File: src/rtl/online_to_binary_converter.sv
// Online signed-digit (MSD-first, radix-2) to two's-complement converter.
// On-the-fly conversion keeps Q and QM = Q-1 so no final carry-propagate add.
module online_to_binary_converter #(
    parameter int NDIG = 8
) (
    input  logic            clk,
    input  logic            rst,
    input  logic            in_valid,
    output logic            in_ready,
    input  logic [1:0]      in_digit,
    input  logic            in_first,
    output logic            out_valid,
    input  logic            out_ready,
    output logic [NDIG:0]   out_data,
    output logic            err
);

    localparam int CW = $clog2(NDIG) + 1;

    typedef enum logic [0:0] {
        IDLE,
        ACCUM
    } state_t;

    state_t        state, state_n;
    logic [CW-1:0] cnt, cnt_n;
    logic [NDIG:0] q, q_n;
    logic [NDIG:0] qm, qm_n;
    logic [NDIG:0] out_data_n;
    logic          out_valid_n;
    logic          err_n;

    logic          xfer;
    logic          pos, neg;
    logic          restart;
    logic [NDIG:0] q_base, qm_base;
    logic [NDIG:0] q_upd, qm_upd;

    assign in_ready = ~out_valid | out_ready;
    assign xfer     = in_valid & in_ready;
    assign pos      = in_digit[1] & ~in_digit[0];
    assign neg      = in_digit[0] & ~in_digit[1];

    // A first digit always starts from Q=0, QM=-1, whatever is accumulated.
    assign restart  = (state == IDLE) | in_first;
    assign q_base   = restart ? '0 : q;
    assign qm_base  = restart ? '1 : qm;

    always_comb begin
        q_upd  = {q_base[NDIG-1:0], 1'b0};
        qm_upd = {qm_base[NDIG-1:0], 1'b1};
        unique case (1'b1)
            pos: begin
                q_upd  = {q_base[NDIG-1:0], 1'b1};
                qm_upd = {q_base[NDIG-1:0], 1'b0};
            end
            neg: begin
                q_upd  = {qm_base[NDIG-1:0], 1'b1};
                qm_upd = {qm_base[NDIG-1:0], 1'b0};
            end
            default: ;
        endcase
    end

    always_comb begin
        state_n     = state;
        cnt_n       = cnt;
        q_n         = q;
        qm_n        = qm;
        err_n       = 1'b0;
        out_data_n  = out_data;
        out_valid_n = out_valid;

        if (out_valid && out_ready) begin
            out_valid_n = 1'b0;
        end

        unique case (state)
            IDLE: begin
                if (xfer) begin
                    if (in_first) begin
                        q_n     = q_upd;
                        qm_n    = qm_upd;
                        cnt_n   = CW'(1);
                        state_n = ACCUM;
                    end else begin
                        err_n = 1'b1;
                    end
                end
            end
            ACCUM: begin
                if (xfer) begin
                    q_n  = q_upd;
                    qm_n = qm_upd;
                    if (in_first) begin
                        err_n = 1'b1;
                        cnt_n = CW'(1);
                    end else if (cnt == CW'(NDIG - 1)) begin
                        // Release and load in one cycle keeps out_valid high.
                        out_data_n  = q_upd;
                        out_valid_n = 1'b1;
                        cnt_n       = '0;
                        state_n     = IDLE;
                    end else begin
                        cnt_n = cnt + CW'(1);
                    end
                end
            end
            default: state_n = IDLE;
        endcase
    end

    always_ff @(posedge clk) begin
        if (rst) begin
            state     <= IDLE;
            cnt       <= '0;
            q         <= '0;
            qm        <= '1;
            out_valid <= 1'b0;
            out_data  <= '0;
            err       <= 1'b0;
        end else begin
            state     <= state_n;
            cnt       <= cnt_n;
            q         <= q_n;
            qm        <= qm_n;
            out_valid <= out_valid_n;
            out_data  <= out_data_n;
            err       <= err_n;
        end
    end

endmodule

File: config.mk
export PLATFORM = asap7
export DESIGN_NAME = online_to_binary_converter
export DESIGN_NICKNAME = d
export VERILOG_FILES = /design/src/rtl/online_to_binary_converter.sv
export SDC_FILE = /design/constraint.sdc
export NUM_CORES = 1
export LEC_CHECK = 0
export BUFFER_PORTS_ARGS = -buffer_cell BUFx2_ASAP7_75t_R
export CORE_MARGIN = 1.5
export CORE_UTILIZATION = 35
export CORNER = WC
export DETAILED_ROUTE_END_ITERATION = 12
export PLACE_DENSITY = 0.68
export SLEW_MARGIN = 20
export SYNTH_ARGS = -nofsm -noshare
export SYNTH_HDL_FRONTEND = slang
export SYNTH_SLANG_ARGS = --single-unit
File: constraint.sdc
# times in ps, capacitances in fF
create_clock -name clk -period 330 [get_ports clk]
set_input_delay 66 -clock clk [delete_from_list [all_inputs] [get_ports clk]]
set_output_delay 66 -clock clk [all_outputs]
set_load 2 [all_outputs]
==> key figures, run 1 <==
Critical path
  • CP max stage delay: a little under 100 ps
  • Sum of buffers and inverters on the critical path: 2
  • Delay-heaviest family, CP: flip-flops
  • Worst setup EP type: output pin
  • Critical-path top delay cell: DFFHQNx1
  • CP Cell Sequence: BUFx3, OR2x2, BUFx6f
  • WP data arrival: 277 ps
  • Kind of critical path: flop to output pin
  • Worst Setup Start Kind: flop
  • Crit-path max FO: 3
  • Req. time, crit path: 264 ps

Route
  • DRT Pass-1 Iters: 4
  • Detail Route M4 WL: 48 µm
  • DR vias: 1728
  • Drt via density: 6.31
  • Final WL: 483 µm
  • Routed Antenna Nets: 0
  • Iter 0 DRT Violations: 44
  • Drt drc: 0
  • Routed length per instance: ~1.8 µm
  • DR WL M3: roughly 210 µm
  • M2 WL: 210 µm

Clock tree
  • Clock Tree Buf Depth: 2
  • Clk pin slew, worst setup/hold paths: 46 ps
  • Worst-skew pair later-pin latency: around 76 ps
  • Clk root buf: BUFx2
  • CTS buffer count: 5
  • CTS tree: built
  • Max H-tree Level: 2
  • Hold Buf Count CTS: 0
  • Clock sink count: 32

GRT
  • Largest net degree at the start of global routing: 17
  • First-pass GRT wire length: roughly 750 µm
  • GRT Total Usage: 4.63%
  • Grt ovf: 0
  • Vias in the first global route: 1554

Cells and area
  • Share of layout cells above drive strength 1: 38.3%
  • Commonest non-fill, non-tap cells in the layout: BUFx2 (32), DFFHQNx1 (32), INVx1 (26)
  • Finished Cell Area: 28.7 µm²
  • Area Growth Syn to Fin: 18.0%
  • Finished Core Util: a little over two fifths
  • Total Nets Final: 221
  • ANT cells: 0

Placement
  • Area after DPL: 27.0 µm²
  • PortBufs: 18
  • Gp weighted congestion: 0.528
  • Final HPWL DP: ~340 µm

Power
  • Power density cells: a little over 6000 mW/mm²
  • Leakage power: 356 nW
  • Max VDD drop: 1.45 mV

Floorplan
  • Die Wd: 11.3 µm
  • Die area: roughly 130 µm²
  • Initial Utilization: 36.1%
  • Cell Rows: 30
  • Area of the core: 67.4 µm²
  • Top Ports: 19
  • Die Height: about 11 µm

Synth
  • Simple-gate share of the synthesized area: 18.8%
  • Compound-Gate Fraction of Synth Area: 29.7%
  • Synthesis-stage register bit count: 32
  • Synth Instances: 183
  • Combinational family with the most area after synthesis: compound AO/OA/AOI/OAI gates
  • Mapped Avg Cell Area: ~0.13 µm²
  • Sequential element share of the synthesized area: between 30% and 40%
  • Mapped Area: approximately 24 µm²
  • Syn nets: between 150 and 200
  • Ys Warns: 1
  • XOR/XNOR Fraction of Synth Area: 1.32%
  • Unique masters post-synth: 33
  • Adder-cell area share of the yosys netlist: 0%

STA
  • Setup Skew: 6.93 ps
  • Final Max Tran Viols: 0
  • Rel. slew slack: a little under two thirds
  • Worst Hold Slack: 48.7 ps
  • Max Clk Rate: 2.91 GHz
  • RSZ-0062 raised after global routing: true
  • Endpoints failing hold: 0
  • Tmin final: 343 ps
  • Final Setup Violations: 7
  • Worst-margin pin slew: about 120 ps
  • Period utilization: 104%
  • Setup WS post-layout: -13.2 ps

Min path
  • Hold/Removal Path Class: input port to flop

Status
  • Failing checks: negative setup slack
  • Status: complete, but fails checks

Job
  • Max cap viols: 0
==> repair_timing <==
| action | CTS | global route |
|---|---|---|
| setup buffers | 2 | 2 |
| gates cloned | 0 | 1 |
| pin swaps | 2 | 8 |
| setup endpoints to repair | 21 | 19 |
| gates resized for setup | 7 | 7 |
==> synthesized netlist by cell type, drive strengths merged <==
cell / instances / share of area [%]
NAND2: 10 / 3.8
OA21: 4 / 1.7
AO32: 1 / 0.48
OR5: 2 / 0.96
AO33: 1 / 0.60
DFFHQN: 32 / 38
NOR2: 12 / 4.6
OR2: 3 / 1.4
XOR2: 1 / 0.66
OA211: 11 / 5.3
AND3: 9 / 3.3
AOI21: 6 / 2.9
AO221: 7 / 4.2
INV: 26 / 4.7
AOI22: 8 / 4.8
AND4: 1 / 0.42
AO22: 6 / 3.2
OR3: 9 / 3.2
AND2: 3 / 1.1
AOI211: 1 / 0.72
XNOR2: 1 / 0.66
OAI21: 2 / 0.96
BUF: 15 / 7.1
AO21: 12 / 4.8
==> where the power goes <==
| group | switching (W) | internal, W | total (W) |
|---|---|---|---|
| combinational | 0.0000137 | 0.0000125 | 0.0000265 |
| clock | 0.0000293 | 0.0000243 | 0.0000536 |
| sequential | 0.00000341 | 0.0000942 | 0.0000977 |
==> kinds of logic after synthesis <==
family | count (synthesis)
AO/OA/AOI/OAI | 59
AND/OR/NAND/NOR | 49
buffers and inverters | 41
flip-flops | 32
XOR/XNOR | 2
==> stage by stage <==
step | setup WS [ps] | power (W) | TNS, ps | std cells
6_report | -13.2 | 0.000178 | -28.9 | 274
4_1_cts | -18.2 | 0.000176 | -18.2 | 271
2_1_floorplan | 2.31 | 0.000121 | 0 | 183
3_5_place_dp | -14.7 | 0.000126 | -146 | 262
5_1_grt | -22.9 | 0.000182 | -118 | 274
3_3_place_gp | -10.6 | 0.000126 | -111 | 262
==> registers in the layout, indices dropped and copies added, names as in the netlist <==
signal	count
cnt	4
qm	8
q	8
out_valid	1
state	1
out_data	9
err	1
==> final timing paths <==
check	from	endpoint	slack [ps]	cells after the start
worst min-delay path	in_valid	err	49	3
worst min register to register	q[0]	q[0]	82	1
worst max-delay path	out_valid	in_ready	-13	3
worst max register to register	out_valid	out_data[4]	-5	5
==> metal layers <==
layer | part of all wire (%) | global-route usage, %
M6 | 0 | 0
M5 | 3.1 | 1.91
M4 | 9.9 | 1.47
M2 | 43 | 11.8
M7 | 0 | 0
M3 | 43 | 7.62
==> worst register-to-register path, delay by kind of cell, from the launching register on <==
family,cells,stage delay [ps]
AND/OR/NAND/NOR,1,89
AO/OA/AOI/OAI,3,115
buffers and inverters,1,35
flip-flops,1,95
==> area by class of cell <==
cell class	count	area (µm²)
flip-flops and latches	32	9.33
well taps	60	1.75
multi-input cells	111	12.5
repair buffers	38	3.30
fillers	326	38.7
clock buffers	7	0.642
inverters	26	1.14
Note: power is estimated with default switching activity, not from simulation.
==> inputs of run 2 (changes only) <==
CAP_MARGIN = 20   (was default)
TNS_END_PERCENT = 1   (was default)
==> key figures, run 2 (synthesized netlist as in run 1, its figures left out) <==
Status
  • Status: complete, but fails checks
  • Failing checks: negative setup slack

Clock tree
  • Hold Buf Count CTS: 0 (unchanged)
  • Clock Tree Buf Depth: 2 (unchanged)
  • Max H-tree Level: 2 (unchanged)
  • Clk root buf: BUFx2
  • Worst-skew pair later-pin latency: 76 ps (about the same)
  • Clk pin slew, worst setup/hold paths: 46 ps (about the same)
  • CTS tree: built
  • Clock sink count: 32 (unchanged)
  • CTS buffer count: 5 (unchanged)

Cells and area
  • Biggest registers after layout: out_data: 9 flops, q: 8 flops, qm: 8 flops
  • Commonest non-fill, non-tap cells in the layout: BUFx2 (32), DFFHQNx1 (32), INVx1 (26)
  • Largest Register: out_data
  • Share of layout cells above drive strength 1: 37.6% (-0.70 points)
  • Area Growth Syn to Fin: 15.8%
  • ANT cells: 0 (unchanged)
  • Non-Filler Instances: 270 (-1.5%)
  • Fillers: 328 (+0.61%)
  • Max reg flops: 9 (unchanged)
  • Total Nets Final: 217 (-1.8%)

STA
  • Worst-margin pin slew: 119 ps (+3.22 ps)
  • Setup WS post-layout: -17.7 ps (-4.46 ps)
  • Setup Skew: 6.55 ps (-0.376 ps)
  • RSZ-0062 raised after global routing: true
  • Worst Hold Slack: 48.5 ps (-0.242 ps)
  • Final Max Tran Viols: 0 (unchanged)
  • Period utilization: 105% (+1.4 points)
  • Rel. slew slack: 62.7% (-1.0 points)
  • Tmin final: 348 ps (+4.46 ps)
  • Max Clk Rate: 2.88 GHz (-1.3%)
  • Final Setup Violations: 5 (-2)
  • Endpoints failing hold: 0 (unchanged)

Floorplan
  • Top Ports: 19 (unchanged)
  • Die Wd: 11.3 µm (unchanged)
  • Initial Utilization: 36.1% (unchanged)
  • Area of the core: 67.4 µm² (unchanged)
  • Cell Rows: 30 (unchanged)
  • Die area: 128 µm² (unchanged)
  • Die Height: 11.3 µm (unchanged)

Route
  • Iter 0 DRT Violations: 29 (-34%)
  • Routed Antenna Nets: 0 (unchanged)
  • Drt drc: 0 (unchanged)
  • DR vias: 1698 (-1.7%)
  • DRT Pass-1 Iters: 4 (unchanged)
  • Detail Route M4 WL: 43 µm (-10%)
  • Final WL: 455 µm (-5.8%)
  • Routed length per instance: 1.69 µm (-4.4%)
  • DR WL M3: 187 µm (-11%)
  • Drt via density: 6.29 (-0.28%)
  • M2 WL: 208 µm (-0.95%)

Power
  • Psw: 0.0000456 W (-1.8%)
  • Max VDD drop: 1.45 mV (about the same)
  • Power density cells: 6270 mW/mm² (+1.1%)
  • Sequential share of power: 55.3% (+0.3 points)
  • Internal: 0.000130 W (-0.46%)
  • Leakage power: 346 nW (-2.7%)
  • Sw Share: 25.8% (-0.27 points)
  • Clk pwr share: 30.2% (about the same)
  • Combinational share of power: 14.5% (-0.4 points)

GRT
  • First-pass GRT wire length: 751 µm (-0.13%)
  • Vias in the first global route: 1547 (-0.45%)
  • GRT Total Usage: 4.62% (-0.0056 points)
  • Grt ovf: 0 (unchanged)
  • Largest net degree at the start of global routing: 17 (unchanged)

Min path
  • Hold/Removal Path Class: input port to flop

Critical path
  • Crit-path max FO: 3 (unchanged)
  • Worst setup EP type: output pin
  • Worst Setup Start Kind: flop
  • WP data arrival: 282 ps (+4 ps)
  • Kind of critical path: flop to output pin
  • Req. time, crit path: 264 ps (about the same)

Placement
  • Gp weighted congestion: 0.528 (unchanged)
  • DP Cell Count: 262 (unchanged)
  • PortBufs: 18 (unchanged)
  • Final HPWL DP: 342 µm (unchanged)

Job
  • Max cap viols: 0 (unchanged)
[run 2: cell types whose count changed in the layout (fill, tap and decap cells not counted), sizes merged]
cell / previous run / this run
OR5: 3 / 2
BUF: 45 / 42
[run 2: per-layer routing]
layer | vias up | share of wire (%) | GRT usage, %
M7 | - | 0 | 0
M6 | 0 | 0 | 0
M5 | 0 | 3.5 | 1.98
M4 | 17 | 9.5 | 1.44
M3 | 100 | 41 | 7.58
M2 | 891 | 46 | 11.8
M1 | 690 | - | -
[run 2: worst paths after layout]
check                 start        to  slack (ps)  depth (start not counted)
hold reg to reg        q[0]      q[0]          81                          1
hold / removal     in_valid       err          48                          3
setup reg to reg  out_valid      q[4]          -4                          5
setup / recovery  out_valid  in_ready         -18                          3
[run 2: power by group through the flow]
stage | combinational [W] | clock, W | sequential [W]
after floorplan | 0.0000204 | 0 | 0.000101
after global placement | 0.0000246 | 0 | 0.000101
after detailed placement | 0.0000246 | 0 | 0.000101
after CTS | 0.0000253 | 0.0000537 | 0.0000975
after global routing | 0.0000268 | 0.0000564 | 0.0000978
final | 0.0000255 | 0.0000533 | 0.0000976
[run 2: stage by stage]
| step | TNS (ps) | setup slack, ps | cell area, µm² | utilization [%] | power, W |
|---|---|---|---|---|---|
| finish | -26.8 | -17.7 | 28.1 | 41.8 | 0.000176 |
| detailed placement | -146 | -14.7 | 27.0 | 40.1 | 0.000126 |
| global route | -113 | -26.5 | 28.1 | 41.8 | 0.000181 |
| global placement | -111 | -10.6 | 27.0 | 40.1 | 0.000126 |
| CTS | -18.9 | -18.2 | 28.1 | 41.6 | 0.000177 |
| floorplan | 0 | 2.31 | 24.3 | - | 0.000121 |
[run 2: what timing repair did]
action / CTS / global route
setup buffers: 1 / 0
setup endpoints to repair: 21 / 18
gates resized for setup: 9 / 3
pin swaps: 2 / 9
gates cloned: 0 / 0
[run 2: worst max-delay path, stage by stage (launching register included)]
cell	delay, ps
DFFHQNx1	100
BUFx3	40
OR2x2	38
BUFx6f	28
[run 2: area by class of cell]
cell class              instances  area (µm²)  area share [%]
clock buffers                   7       0.642            2.28
inverters                      26        1.14            4.04
multi-input cells             110        12.2            43.5
flip-flops and latches         32        9.33            33.2
well taps                      60        1.75            6.22
repair buffers                 35        3.03            10.8
==> inputs of run 3 (changes only) <==
BUFFER_PORTS_ARGS = -buffer_cell BUFx4_ASAP7_75t_R   (was -buffer_cell BUFx2_ASAP7_75t_R)
==> key figures, run 3 (synthesized netlist as in run 1, its figures left out) <==
STA
  • Tmin final: 345 ps (-3.06 ps)
  • Setup WS post-layout: -14.6 ps (+3.06 ps)
  • Max Clk Rate: 2.90 GHz (+0.89%)
  • Rel. slew slack: 62.9% (+0.28 points)
  • Endpoints failing hold: 0 (unchanged)
  • Worst Hold Slack: 60.4 ps (+12.0 ps)
  • Final Setup Violations: 15 (+10)
  • Worst-margin pin slew: 119 ps (-0.882 ps)
  • Final Max Tran Viols: 0 (unchanged)
  • Setup Skew: 7.90 ps (+1.35 ps)
  • RSZ-0062 raised after global routing: true
  • Period utilization: 104% (-0.93 points)

Critical path
  • CP startpoint: out_valid
  • WP data arrival: 419 ps (+138 ps)
  • Worst R2R Setup Slack: -15 ps (-10 ps)
  • Critical-path top delay cell: DFFHQNx1
  • Sum of buffers and inverters on the critical path: 2 (unchanged)
  • Worst Setup Start Kind: flop
  • Crit-path max FO: 7 (+4)
  • R2R cell count: 6 (+1)
  • Kind of critical path: flop to flop
  • Delay-heaviest family, CP: compound AO/OA/AOI/OAI gates
  • CP Cell Sequence: BUFx3, OA21x2, OAI21x1, BUFx2, OR3x1, OA211x2
  • FF-to-FF End: cnt[0]
  • Reg-to-reg startpoint: out_valid
  • Req. time, crit path: 405 ps (+141 ps)
  • CP max stage delay: 89 ps (-11 ps)
  • Worst setup EP type: flop

Power
  • Power density cells: 6230 mW/mm² (-0.64%)
  • Max VDD drop: 1.85 mV (+27%)
  • Leakage power: 381 nW (+10%)

Status
  • Failing checks: negative setup slack
  • Status: complete, but fails checks

Route
  • Iter 0 DRT Violations: 49 (+69%)
  • Drt drc: 0 (unchanged)
  • DRT Pass-1 Iters: 3 (-1)
  • Routed length per instance: 1.66 µm (-1.5%)
  • Final WL: 460 µm (+1.1%)
  • DR vias: 1774 (+4.5%)
  • Routed Antenna Nets: 0 (unchanged)
  • Drt via density: 6.40 (+1.8%)

Floorplan
  • Top Ports: 19 (unchanged)
  • Cell Rows: 30 (unchanged)
  • Initial Utilization: 36.1% (unchanged)
  • Die area: 128 µm² (unchanged)
  • Die Height: 11.3 µm (unchanged)
  • Area of the core: 67.4 µm² (unchanged)
  • Die Wd: 11.3 µm (unchanged)

Clock tree
  • Clock Tree Buf Depth: 2 (unchanged)
  • Worst-skew pair later-pin latency: 77 ps (about the same)
  • Max H-tree Level: 2 (unchanged)
  • CTS tree: built
  • Clk pin slew, worst setup/hold paths: 48 ps (+3 ps)
  • Clk root buf: BUFx2
  • Clock sink count: 32 (unchanged)
  • CTS buffer count: 5 (unchanged)

Cells and area
  • Share of layout cells above drive strength 1: 38.7% (+1.1 points)
  • Total Nets Final: 223 (+2.8%)
  • Most common cell after layout, fill and taps aside: DFFHQNx1
  • Area Growth Syn to Fin: 19.6%
  • Largest Register: out_data
  • Finished Core Util: 43.1% (+1.4 points)
  • Max reg flops: 9 (unchanged)
  • Biggest registers after layout: out_data: 9 flops, q: 8 flops, qm: 8 flops
  • Commonest non-fill, non-tap cells in the layout: DFFHQNx1 (32), INVx1 (26), BUFx2 (20)
  • ANT cells: 0 (unchanged)

Placement
  • PortBufs: 18 (unchanged)
  • Final HPWL DP: 342 µm (-0.18%)
  • Gp weighted congestion: 0.533 (+1.0%)

Min path
  • Hold path cells: 3 (unchanged)
  • Endpoint, Worst Hold: state
  • Hold/Removal Path Class: input port to flop
  • HP Start: in_valid

GRT
  • GRT Total Usage: 4.69% (+0.065 points)
  • Grt ovf: 0 (unchanged)
  • First-pass GRT wire length: 769 µm (+2.4%)
  • Vias in the first global route: 1688 (+9.1%)
  • Largest net degree at the start of global routing: 17 (unchanged)

Job
  • Max cap viols: 0 (unchanged)
run 3: changes by cell type in the layout (fill, tap and decap cells not counted), moves of 2 or more:
cell    change
BUFx2      -12
BUFx4      +17
BUFx6f      -2
BUFx3       +3
run 3: worst reg2reg max path, stage delays in order, from the launching register on:
cell      delay, ps
DFFHQNx1         89
BUFx3            33
OA21x2           41
OAI21x1          41
BUFx2            44
OR3x1            43
OA211x2          53
run 3: stage by stage:
step                total power [W]  worst slack (ps)  TNS (ps)  std cells  cell area (µm²)
finish                     0.000181             -14.6     -65.6        277             29.1
global route               0.000185             -22.0      -254        277             29.1
CTS                        0.000180             -8.22     -30.5        275             28.8
detailed placement         0.000126             -8.97     -69.2        263             27.6
global placement           0.000126             -6.71     -49.5        263             27.6
floorplan                  0.000121              2.31         0        183             24.3
run 3: per-layer routing:
metal	wire length [µm]	global-route usage, %
M2	195	11.3
M3	214	8.53
M4	33	1.28
M5	16	1.78
M6	0	0
M7	0	0
run 3: final cells by class:
type / instances / area [µm²]
clock inverters: 1 / 0.0729
fillers: 340 / 38.3
clock buffers: 7 / 0.642
well taps: 60 / 1.75
repair buffers: 41 / 3.86
flip-flops and latches: 32 / 9.33
multi-input cells: 110 / 12.3
inverters: 26 / 1.14
run 3: worst max-delay path by stage:
stage / endpoint / slack, ps / depth (start not counted)
after global routing: cnt[1] / -22 / 6
after global placement: out_data[1] / -7 / 5
after detailed placement: out_data[7] / -9 / 5
after floorplan: cnt[2] / 2 / 5
final: cnt[0] / -15 / 6
after CTS: qm[6] / -8 / 6
run 3: power breakdown:
| group | internal (W) | total (W) | switching, W |
|---|---|---|---|
| sequential | 0.0000941 | 0.0000973 | 0.00000310 |
| clock | 0.0000253 | 0.0000568 | 0.0000315 |
| combinational | 0.0000127 | 0.0000268 | 0.0000139 |
| total | 0.000132 | 0.000181 | 0.0000485 |
run 3: repair_timing:
item	CTS	global route
pin swaps	15	10
hold buffers	0	0
setup buffers	4	2
resized for setup	7	2
endpoints found under the setup margin	13	25
